$ cat src/rtl/up_down_count_gen.sv
// up_down_count_gen: parametrised up/down event counter.
// Programmable step, runtime inclusive [min, max] bounds, synchronous clamped
// load, wrap or saturate on a boundary crossing, a registered terminal-count
// pulse and sticky overflow/underflow flags.
//
// Ports
//   i_clk        system clock, rising edge
//   i_rst_n      asynchronous active-low reset
//   i_en         count enable
//   i_up         direction: 1 = up, 0 = down
//   i_step       unsigned step magnitude, 0 = hold
//   i_load       synchronous load strobe (beats i_en)
//   i_load_val   load value, clamped into [min, max]
//   i_min_val    inclusive lower bound
//   i_max_val    inclusive upper bound
//   i_clr_flags  clears the sticky flags (a same-cycle crossing wins)
//   o_count      current count, registered
//   o_tc         one-cycle pulse after a boundary crossing, registered
//   o_ovf        sticky upward-crossing flag, registered
//   o_unf        sticky downward-crossing flag, registered
//   o_at_max     combinational: count == max
//   o_at_min     combinational: count == min
//   o_cfg_err    combinational: min > max (counter frozen)
module up_down_count_gen #(
    parameter int unsigned WIDTH    = 8,
    parameter int unsigned STEP_W   = 4,
    parameter bit          SATURATE = 1'b0
) (
    input  logic              i_clk,
    input  logic              i_rst_n,
    input  logic              i_en,
    input  logic              i_up,
    input  logic [STEP_W-1:0] i_step,
    input  logic              i_load,
    input  logic [WIDTH-1:0]  i_load_val,
    input  logic [WIDTH-1:0]  i_min_val,
    input  logic [WIDTH-1:0]  i_max_val,
    input  logic              i_clr_flags,
    output logic [WIDTH-1:0]  o_count,
    output logic              o_tc,
    output logic              o_ovf,
    output logic              o_unf,
    output logic              o_at_max,
    output logic              o_at_min,
    output logic              o_cfg_err
);

    // Arithmetic width: one bit above the wider operand so nothing truncates.
    localparam int unsigned AW = ((WIDTH > STEP_W) ? WIDTH : STEP_W) + 1;

    logic [WIDTH-1:0] r_count;
    logic             r_tc;
    logic             r_ovf;
    logic             r_unf;

    logic [WIDTH-1:0] w_count_nxt;
    logic             w_tc_nxt;
    logic             w_ovf_nxt;
    logic             w_unf_nxt;

    logic [AW-1:0]    w_cnt_x;
    logic [AW-1:0]    w_min_x;
    logic [AW-1:0]    w_max_x;
    logic [AW-1:0]    w_step_x;
    logic [AW-1:0]    w_sum;
    logic [AW-1:0]    w_diff;
    logic [AW-1:0]    w_floor;
    logic             w_cfg_err;
    logic             w_move;
    logic             w_up_cross;
    logic             w_dn_cross;
    logic [WIDTH-1:0] w_load_clamped;

    // Zero-extended operands.
    assign w_cnt_x  = AW'(r_count);
    assign w_min_x  = AW'(i_min_val);
    assign w_max_x  = AW'(i_max_val);
    assign w_step_x = AW'(i_step);

    assign w_sum   = w_cnt_x + w_step_x;
    assign w_diff  = w_cnt_x - w_step_x;
    // Down crossing test compares against min + step so no borrow is needed.
    assign w_floor = w_min_x + w_step_x;

    assign w_cfg_err = (i_min_val > i_max_val);

    // A real move only when enabled, not loading, bounds valid and step nonzero.
    assign w_move     = i_en & ~i_load & ~w_cfg_err & (|i_step);
    assign w_up_cross = w_move &  i_up & (w_sum > w_max_x);
    assign w_dn_cross = w_move & ~i_up & (w_cnt_x < w_floor);

    // Load value clamped into the current bounds.
    always_comb begin
        w_load_clamped = i_load_val;
        if (i_load_val < i_min_val) begin
            w_load_clamped = i_min_val;
        end else if (i_load_val > i_max_val) begin
            w_load_clamped = i_max_val;
        end
    end

    // Next-state logic.
    always_comb begin
        w_count_nxt = r_count;
        w_tc_nxt    = 1'b0;
        w_ovf_nxt   = r_ovf & ~i_clr_flags;
        w_unf_nxt   = r_unf & ~i_clr_flags;

        if (!w_cfg_err) begin
            if (i_load) begin
                w_count_nxt = w_load_clamped;
            end else if (w_up_cross) begin
                w_count_nxt = SATURATE ? i_max_val : i_min_val;
                w_tc_nxt    = 1'b1;
                w_ovf_nxt   = 1'b1;
            end else if (w_dn_cross) begin
                w_count_nxt = SATURATE ? i_min_val : i_max_val;
                w_tc_nxt    = 1'b1;
                w_unf_nxt   = 1'b1;
            end else if (w_move) begin
                // No crossing: the result lies within [0, max] and fits WIDTH.
                w_count_nxt = i_up ? WIDTH'(w_sum) : WIDTH'(w_diff);
            end
        end
    end

    // State registers.
    always_ff @(posedge i_clk or negedge i_rst_n) begin
        if (!i_rst_n) begin
            r_count <= '0;
            r_tc    <= 1'b0;
            r_ovf   <= 1'b0;
            r_unf   <= 1'b0;
        end else begin
            r_count <= w_count_nxt;
            r_tc    <= w_tc_nxt;
            r_ovf   <= w_ovf_nxt;
            r_unf   <= w_unf_nxt;
        end
    end

    assign o_count   = r_count;
    assign o_tc      = r_tc;
    assign o_ovf     = r_ovf;
    assign o_unf     = r_unf;
    assign o_at_max  = (r_count == i_max_val);
    assign o_at_min  = (r_count == i_min_val);
    assign o_cfg_err = w_cfg_err;

endmodule

$ cat config.mk
export PLATFORM = asap7
export DESIGN_NAME = up_down_count_gen
export DESIGN_NICKNAME = d
export VERILOG_FILES = /design/src/rtl/up_down_count_gen.sv
export SDC_FILE = /design/constraint.sdc
export NUM_CORES = 1
export LEC_CHECK = 0
export ABC_AREA = 1
export CORE_MARGIN = 0.75
export CORE_UTILIZATION = 30
export CORNER = TC
export DETAILED_ROUTE_END_ITERATION = 12
export DONT_BUFFER_PORTS = 1
export PLACE_DENSITY_LB_ADDON = 0.1
export RECOVER_POWER = 25
export SETUP_SLACK_MARGIN = 2.0
export SLEW_MARGIN = 20
export SYNTH_ARGS = -nofsm -noshare
export SYNTH_HDL_FRONTEND = slang
export SYNTH_SLANG_ARGS = --single-unit
$ cat constraint.sdc
# times in ps, capacitances in fF
create_clock -name i_clk -period 1410 [get_ports i_clk]
set_input_delay 282 -clock i_clk [delete_from_list [all_inputs] [get_ports i_clk]]
set_output_delay 282 -clock i_clk [all_outputs]
set_load 5 [all_outputs]
======== Yosys cells after proc, flatten, opt, wreduce, memory -nomap -nowiden ========
Cells that the tools add are included.
cells by class
  add/subtract/negate cells ............... 3
  order comparisons ....................... 5
  eq/ne operators ......................... 2
  muxes and demuxes ....................... 18
  bitwise operators ....................... 13
  reduce and logical (&&, ||, !) cells .... 3
operators with widths
  cell                count
  $mux W8             7
  $add A8 B4 Y9       2
  $eq A8 B8 Y1        2
  $gt A8 B8 Y1        2
  $mux W1             11
  $and A1 B1 Y1       9
  $gt A9 B8 Y1        1
  $lt A8 B9 Y1        1
  $lt A8 B8 Y1        1
  $sub A8 B4 Y8       1
  $not A1 Y1          4
  $reduce_bool A4 Y1  1
  $reduce_or A4 Y1    1
  $reduce_and A2 Y1   1
word-level totals
  bits in registers ....................... 11
  input bits .............................. 34
  output and inout bits ................... 14

======== Depth between registers and ports, before layout ========
Gate-level depths: netlist of run 1.
  word-level depth ........................ 10
  mapped depth ............................ 17

======== Worst setup path after synthesis of run 1 ========
No wires, ideal clock.
  path type ............................... in2out
  start point ............................. input i_min_val[4]
  end point ............................... output o_cfg_err
  arrival ................................. 449.3 ps
  data required time ...................... 1128.0 ps
  setup slack ............................. 678.7 ps
  stages .................................. 8
  path buffers ............................ 1
  cell sequence ........................... BUFx3 INVx2 NOR2x1 MAJx2 AOI21x1 OAI21x1 NAND2x1 INVx1
between the ends
  cells in the longest elaborated chain, start to end .. 1
ends and longest elaborated chain
  what          RTL line  source
  from (decl)   36        input logic [WIDTH-1:0] i_min_val,
  $gt A8 B8 Y1  85        assign w_cfg_err = (i_min_val > i_max_val);
  to (decl)     45        output logic o_cfg_err
Every way passes these cells.

======== Worst setup path in the final report of run 1 ========
Same ends and word-level chain as after synthesis.

==> results of run 1 <==
power by group through the flow:
stage          combinational (W)  sequential [W]    clock, W
2_1_floorplan           0.000105       0.0000133           0
3_3_place_gp            0.000102       0.0000202           0
3_5_place_dp            0.000102       0.0000201           0
4_1_cts                 0.000102       0.0000201  0.00000763
5_1_grt                 0.000106       0.0000206  0.00000789
6_report                0.000101       0.0000199  0.00000746
worst max-delay path: cells and delay by family:
family	cells	cell delay, ps
buf+inv	2	56
simple gates	2	31
fa+ha+maj	1	29
compound gates	2	33
placed cells by master (no fill, tap or decap), types with 2 or more instances in the layout:
cell type and instances:
OA21x2 7, OR3x1 2, INVx2 12, NOR2x1 51
AOI22x1 5, MAJx2 12, NAND2x2 4, AND2x2 18
INVx3 4, OAI22x1 2, AO21x1 16, NAND2x1 45
OR4x1 3, AND3x1 2, TIEHIx1 11, NAND3x1 6
BUFx4 3, XNOR2x2 12, XOR2x2 28, INVx1 44
XOR2x1 2, AOI21x1 65, AO22x1 3, DFFASRHQNx1 11
FAx1 6, OAI21x1 41, NAND3x2 2, AND4x1 2
NOR3x1 2
stage by stage:
step	cell area, sq um	instances	setup slack, ps	total power, W
2_1_floorplan	51.04	458	678.7	0.0001186
3_3_place_gp	50.58	522	695.7	0.0001220
3_5_place_dp	50.58	522	693.1	0.0001219
4_1_cts	50.96	526	693.5	0.0001295
5_1_grt	50.96	526	685.6	0.0001345
6_report	50.96	526	692.1	0.0001281
flip-flops by register name (all words and copies together), names as in the netlist:
signal   count
o_ovf        1
o_count      8
o_unf        1
o_tc         1
kinds of logic (layout without fill, tap and decap cells):
kind of cell             count (synthesis)  count (layout)  synth area share
adder cells (fa/ha/maj)                 18              18           0.05532
buffers and inverters                   91              65            0.1230
XOR/XNOR                                42              42            0.1337
flip-flops                              11              11           0.08240
AO/OA/AOI/OAI                          142             142            0.3244
other                                    1              11         0.0008643
AND/OR/NAND/NOR                        143             143            0.2803
path summary, 6_finish.rpt:
| kind | start | end | slack (ps) | cells after the start |
|---|---|---|---|---|
| min in group asynchronous | i_rst_n | o_count[7] | 209 | 0 |
| worst min register to register | o_ovf | o_ovf | 93 | 2 |
| worst max-delay path | i_min_val[4] | o_cfg_err | 692 | 7 |
| worst min-delay path | o_ovf | o_ovf | 93 | 2 |
| worst max register to register | o_count[1] | o_count[4] | 860 | 15 |
| max in group asynchronous | i_rst_n | o_count[1] | 1188 | 0 |
layer usage:
layer / global-route usage / share of wire / wire length, um
M2: 0.1632 / 0.41 / 494
M3: 0.1519 / 0.49 / 599
M4: 0.01515 / 0.058 / 71
M5: 0.01780 / 0.043 / 52
M6: 0 / 0 / 0
M7: 0 / 0 / 0
layout make-up:
class	instances	area, sq um	share of cell area
Clock buffer	4	0.3791	0.007439
Inverter	61	3.018	0.05923
Multi-Input combinational cell	345	40.17	0.7883
Sequential cell	11	4.170	0.08183
Tap cell	94	2.741	0.05379
Tie cell	11	0.4811	0.009442
==> results.toml, run 1 <==
[sta]
hold_violations = 0
skew_ps = 1.800
timing.fmax_mhz = 1393
setup_tns_ps = 0
slew_headroom = 0.5129
worst_pin_slew_ps = 155.9
hold_ws_ps = 92.52
period_share = 0.5092
report.final.setup_viol = 0
rsz0062_at_grt = "no"
fin_crit_ps = 717.9
drv_slew = 0

[power_and_ir_drop]
p_switching_w = 0.00006866
intPower_w = 0.00005943
seqPwrFrac = 0.156
swShare = 0.5359
p_leak_nw = 32.14
vdd_ir_drop_max_mv = 0.2961
clockPowerShare = 0.058
p_per_area_nw_per_um2 = 2514
pwr-share-comb = 0.786

[floorplanning]
die-area_sq_um = 209.9
core-area_sq_um = 164.5
num_rows = 47
io_pins = 48
die_width_um = 14.49
initial_core_util = 0.3077
die-height_um = 14.49

[global_route]
grt_pass1_wl_um = 1879
first_global_vias = 3421
grt_overflow = 0
grt_max_degree = 17
grtUsageTotal = 0.07224

[synthesis]
yosysTopAreaCellShare = 0.1498
synth_cell_types = 43
yosysWarnings = 1
async_flop_share = 1.000
synth_most_common_cell = "AOI21x1"
syn_inst = 448
ys.flop_type = "DFFASRHQNx1"
synth_commonest_cells = "65 x AOI21x1, 51 x NOR2x1, 45 x NAND2x1, 44 x INVx1, 41 x OAI21x1"
seq_area_frac_synth = 0.08240
synth_top_area_cell = "AOI21x1"
ys_seq_elements = 11
syn_area_sq_um = 50.61
synth.avg_cell_area_sq_um = 0.1130
synth_area_leaders = "AOI21x1 15%, OAI21x1 9.4%, XOR2x2 8.9%"

[critical_path]
crit_path_cell_trace = "INVx2 -> NOR2x1 -> MAJx2 -> AOI21x1 -> OAI21x1 -> NAND2x1 -> INVx1"
cp.arrival_ps = 436
crit_path_max_incr_delay_ps = 29
critPathMaxFanout = 10
required_ps = 1128
path_class = "primary input to primary output"
critical-path-slowest-cell = "MAJx2"
critPathCaptureType = "primary output"
crit_path_start_kind = "primary input"

[route]
drt_iter0_markers = 62
wire_per_inst_um = 2.314
final_antenna_net_count = 0
viasPerCell = 6.705
first_pass_iters = 3
vias = 3527
drcViolationCount = 0
finalWirelength_um = 1217

[clock_tree]
clockRootBuffer = "BUFx4"
clkTransAtPathRegs_ps = 15
htreeDepth = 1
cts.sinks = 11
cts_resized = 0
cts_tree = "built"
cts_hold_buffers = 0
cts_setup_buffers = 0
clk_latency_ps = 48
ctsLongestPathBuffers = 2
cts_buffers = 3

[final_layout]
diodes = 0
syn_to_final_growth_pct = 0.6918
final_core_util = 0.3098
n_fill_cell = 858
drive_gt1_frac = 0.2546
fin_nets = 473

[placement]
dp_hpwl_um = 1078
gp_congestion = 0.5607
port_buffers = 0

[run_status]
outcome = "finished, final reports clean"

[job]
max_cap_viol_count = 0

[min_path]
min_path_type = "flop to flop"
No activity file was read; power rests on OpenSTA's default activity.
==> inputs of run 2 (changes only) <==
- clock period: 1410 -> 600 ps (I/O delays scaled with it)
==> run 2 against run 1 <==
Net effect: power is 140% higher; first-iteration DRC count shrank 29%; sequential cell count is the same; clock-buffer cell count did not move; global-route usage rose by 0.19 points; wire length increased by 2.2%; clock skew about the same; clock power rose to 2.5 times the previous value; sequential share of layout area about the same; combinational power increased by 140%; critical path type is now flop to flop; largest power group unchanged.
==> results.toml, run 2 (synthesized netlist as in run 1, its figures left out) <==
[run_status]
outcome = "finished, final reports clean"

[clock_tree]
ctsLongestPathBuffers = 2
cts_tree = "built"
cts_hold_buffers = 0
cts_resized = 0
cts_buffers = 3
clockRootBuffer = "BUFx4"
cts_setup_buffers = 0
clkTransAtPathRegs_ps = 17
htreeDepth = 1
cts.sinks = 11
clk_latency_ps = 49

[sta]
rsz0062_at_grt = "no"
setup_tns_ps = 0
timing.fmax_mhz = 2077
slew_headroom = 0.4886
worst_pin_slew_ps = 163.6
fin_crit_ps = 481.5
setup_ws_ps = 118.5
drv_slew = 0
hold_violations = 0
skew_ps = 1.813
report.final.setup_viol = 0
period_share = 0.8025

[critical_path]
path_class = "flop to flop"
cp.arrival_ps = 525
crit_path_start_kind = "flop"
required_ps = 643
critPathMaxFanout = 9
critPathCaptureType = "flop"

[global_route]
grt_max_degree = 17
first_global_vias = 3503
grtUsageTotal = 0.07418
grt_pass1_wl_um = 1920
grt_overflow = 0

[route]
final_antenna_net_count = 0
m2Wirelength_um = 508
wl_m3_um = 620
wl_m4_um = 76
drt_iter0_markers = 44
finalWirelength_um = 1244
wire_per_inst_um = 2.356
viasPerCell = 6.661
vias = 3517
drcViolationCount = 0
first_pass_iters = 4

[placement]
gp_congestion = 0.5592
dp_worst_setup_slack_ps = 81.26
place_area_sq_um = 50.75
port_buffers = 0
dp_hpwl_um = 1078

[final_layout]
syn_to_final_growth_pct = 1.038
diodes = 0
final_cell_area_sq_um = 51.13
fin_nets = 475
drive_gt1_frac = 0.2581
layout_common_cells = "65 x AOI21x1, 51 x NOR2x1, 45 x NAND2x1"
n_fill_cell = 874
largest_reg_flops = 8
seq_area_sq_um = 4.170
mostFrequentLayoutCell = "AOI21x1"
multi_input_area_sq_um = 40.17

[floorplanning]
die_width_um = 14.49
io_pins = 48
die-height_um = 14.49
die-area_sq_um = 209.9
num_rows = 47
initial_core_util = 0.3077
core-area_sq_um = 164.5

[job]
max_cap_viol_count = 0

[power_and_ir_drop]
p_leak_nw = 32.36
vdd_ir_drop_max_mv = 0.9711
p_per_area_nw_per_um2 = 5915

[min_path]
min_path_type = "primary input to asynchronous set/reset pin"
## run 2: cell count changes in the layout (fill, tap and decap cells not counted)
cell	delta
BUFx3	+2
## run 2: report_power, final
part           internal [W]   total, W  switching, W
Combinational      0.000103   0.000239      0.000136
Clock             0.0000106  0.0000188    0.00000820
Sequential        0.0000273  0.0000445     0.0000172
Total              0.000141   0.000302      0.000161
## run 2: area by class of cell
cell class | count | area share
Inverter | 61 | 0.05902
Sequential cell | 11 | 0.08155
Clock buffer | 4 | 0.007414
Multi-Input combinational cell | 345 | 0.7856
Tap cell | 94 | 0.05361
Timing Repair Buffer | 2 | 0.003422
Tie cell | 11 | 0.009410
## run 2: metal layers
metal  vias to the layer above  track usage  part of all wire
M4                          30      0.01742             0.061
M6                           0            0                 0
M1                        1392            -                 -
M7                           -            0                 0
M2                        1972       0.1687              0.41
M5                           0      0.01444             0.031
M3                         123       0.1565              0.50
## run 2: worst paths after layout
check / startpoint / end / slack (ps) / depth (start not counted)
setup / recovery: o_count[1] / o_count[4] / 118 / 15
hold reg to reg: o_ovf / o_ovf / 93 / 2
min in group i_clk: i_load / o_count[0] / 78 / 3
max in group asynchronous: i_rst_n / o_count[2] / 542 / 0
setup reg to reg: o_count[1] / o_count[4] / 118 / 15
hold / removal: i_rst_n / o_count[7] / 45 / 0
## run 2: metrics by stage
stage                     hold slack (ps)  power [W]  cells    util
after floorplan                     87.41  0.0002786    458       -
after global placement              93.52  0.0002860    524  0.3086
after detailed placement            93.70  0.0002861    524  0.3086
after CTS                           44.66  0.0003049    528  0.3109
after global routing                43.39  0.0003164    528  0.3109
final                               45.28  0.0003024    528  0.3109
## run 2: critical path, cell delays in order, from the launching register on
cell	delay, ps
DFFASRHQNx1	83
INVx1	29
FAx1	61
INVx1	32
OAI21x1	15
AOI21x1	24
AOI21x1	24
NOR2x1	22
NAND2x1	19
OAI21x1	16
INVx1	14
AOI21x1	13
OAI21x1	58
OAI21x1	28
OAI21x1	19
AOI21x1	11
==> inputs of run 3 (changes only) <==
- clock period: 600 -> 495 ps (I/O delays scaled with it)
==> run 3 against run 2 <==
Net effect: clock-buffer cell count did not move; setup slack got worse by 59 ps; power rose by 26%; maximum frequency rose by 11%; largest cell class unchanged; via count rose by 3.4%; critical endpoint is now o_count[7]; register-to-register slack got worse by 59 ps; sequential share of layout area fell by 0.20 points; cell area rose by 2.5%; clock power rose by 21%; wire length rose by 2.5%; sequential power rose by 16%.
==> results.toml, run 3 (synthesized netlist as in run 1, its figures left out) <==
[global_route]
first_global_vias = 3482
grt_pass1_wl_um = 1967
grtUsageTotal = 0.07635
grt_overflow = 0
grt_max_degree = 15

[critical_path]
required_ps = 526
crit_top_cell = "FAx1"
path_class = "flop to flop"
cp.arrival_ps = 467
critical-path-slowest-cell = "DFFASRHQNx1"
crit_path_max_incr_delay_ps = 63
critPathCaptureType = "flop"
crit_path_start_kind = "flop"
path_buf_inv = 2
critPathMaxFanout = 5
crit_path_cell_trace = "INVx1 -> FAx1 -> FAx1 -> FAx1 -> NAND2x1 -> NOR2x1 -> AO21x1 -> INVx1 -> AO21x1 -> XOR2x2 -> OAI21x1 -> AOI21x1 -> OAI21x1 -> NAND2x1"
cpLargestDelayFamily = "adder cells"

[clock_tree]
cts_buffers = 3
cts_setup_buffers = 0
clockRootBuffer = "BUFx4"
cts_tree = "built"
cts.sinks = 11
cts_resized = 0
clkTransAtPathRegs_ps = 17
cts_hold_buffers = 0
clk_latency_ps = 49
ctsLongestPathBuffers = 2
htreeDepth = 1

[route]
final_antenna_net_count = 0
drt_iter0_markers = 37
finalWirelength_um = 1275
viasPerCell = 6.707
wl_m3_um = 623
drcViolationCount = 0
vias = 3635
wl_m4_um = 89
first_pass_iters = 4
m2Wirelength_um = 517
wire_per_inst_um = 2.352

[placement]
dp_cells = 538
gp_congestion = 0.5407
dp_hpwl_um = 1117
port_buffers = 0

[final_layout]
instances_no_fill = 542
syn_to_final_growth_pct = 3.573
drive_gt1_frac = 0.2813
diodes = 0
largest_reg_flops = 8
layout_common_cells = "65 x AOI21x1, 51 x NOR2x1, 45 x NAND2x1"
mostFrequentLayoutCell = "AOI21x1"
fin_nets = 489

[min_path]
min_path_type = "primary input to asynchronous set/reset pin"

[sta]
fin_crit_ps = 435.6
period_share = 0.8801
slew_headroom = 0.5294
timing.fmax_mhz = 2296
drv_slew = 0
worst_pin_slew_ps = 150.6
setup_tns_ps = 0
rsz0062_at_grt = "no"
report.final.setup_viol = 0
hold_ws_ps = 24.67
skew_ps = 1.907
hold_violations = 0

[power_and_ir_drop]
vdd_ir_drop_max_mv = 1.158
p_leak_nw = 34.22
p_per_area_nw_per_um2 = 7275

[floorplanning]
initial_core_util = 0.3077
die-area_sq_um = 209.9
core-area_sq_um = 164.5
io_pins = 48
die-height_um = 14.49
num_rows = 47
die_width_um = 14.49

[job]
max_cap_viol_count = 0

[run_status]
outcome = "finished, final reports clean"
==> run 3: changes by cell type in the layout (fill, tap and decap cells not counted), sizes merged <==
cell,before,now
BUF,6,20
==> run 3: per-layer routing <==
layer,global-route usage,share of wire,up-vias
M3,0.1590,0.49,159
M1,-,-,1421
M7,0,0,-
M5,0.01662,0.035,0
M6,0,0,0
M2,0.1751,0.41,2025
M4,0.01723,0.070,30
==> run 3: power by group <==
part           internal (W)  leakage [nW]  switching (W)
Combinational      0.000135          31.9       0.000173
Sequential        0.0000331          1.93      0.0000182
Clock             0.0000129         0.426     0.00000981
Total              0.000181          34.2       0.000201
==> run 3: final timing paths <==
check	startpoint	end	slack, ps	depth (start not counted)
max	o_count[1]	o_count[7]	59	14
min	i_rst_n	o_count[0]	25	0
max reg2reg	o_count[1]	o_count[7]	59	14
min reg2reg	o_ovf	o_ovf	92	2
max in group asynchronous	i_rst_n	o_count[6]	457	0
min in group i_clk	i_load	o_count[2]	57	3
==> run 3: worst register-to-register path: cells and delay by family, from the launching register on <==
family,cells,stage delay [ps]
xor gates and xnor gates,1,35
AOI/OAI and AO/OA,5,90
adders and majority gates,3,123
DFF,1,63
buffers and inverters,2,47
and+or+nand+nor,3,60
==> run 3: metrics by stage <==
step                area [sq um]  setup WS (ps)  utilization  power [W]
finish                     52.42          59.37       0.3187  0.0003813
floorplan                  51.04          24.25            -  0.0003376
CTS                        52.42          54.34       0.3187  0.0003841
global placement           52.04          12.05       0.3164  0.0003613
detailed placement         52.04          8.901       0.3164  0.0003613
global route               52.42          41.07       0.3187  0.0003995
==> run 3: cell type report <==
type,instances,area (sq um)
Timing Repair Buffer,16,1.458
Sequential cell,11,4.170
Tie cell,11,0.4811
Inverter,61,3.018
Multi-Input combinational cell,345,40.17
Clock buffer,4,0.3791
Tap cell,94,2.741
Fill cell,862,112.0
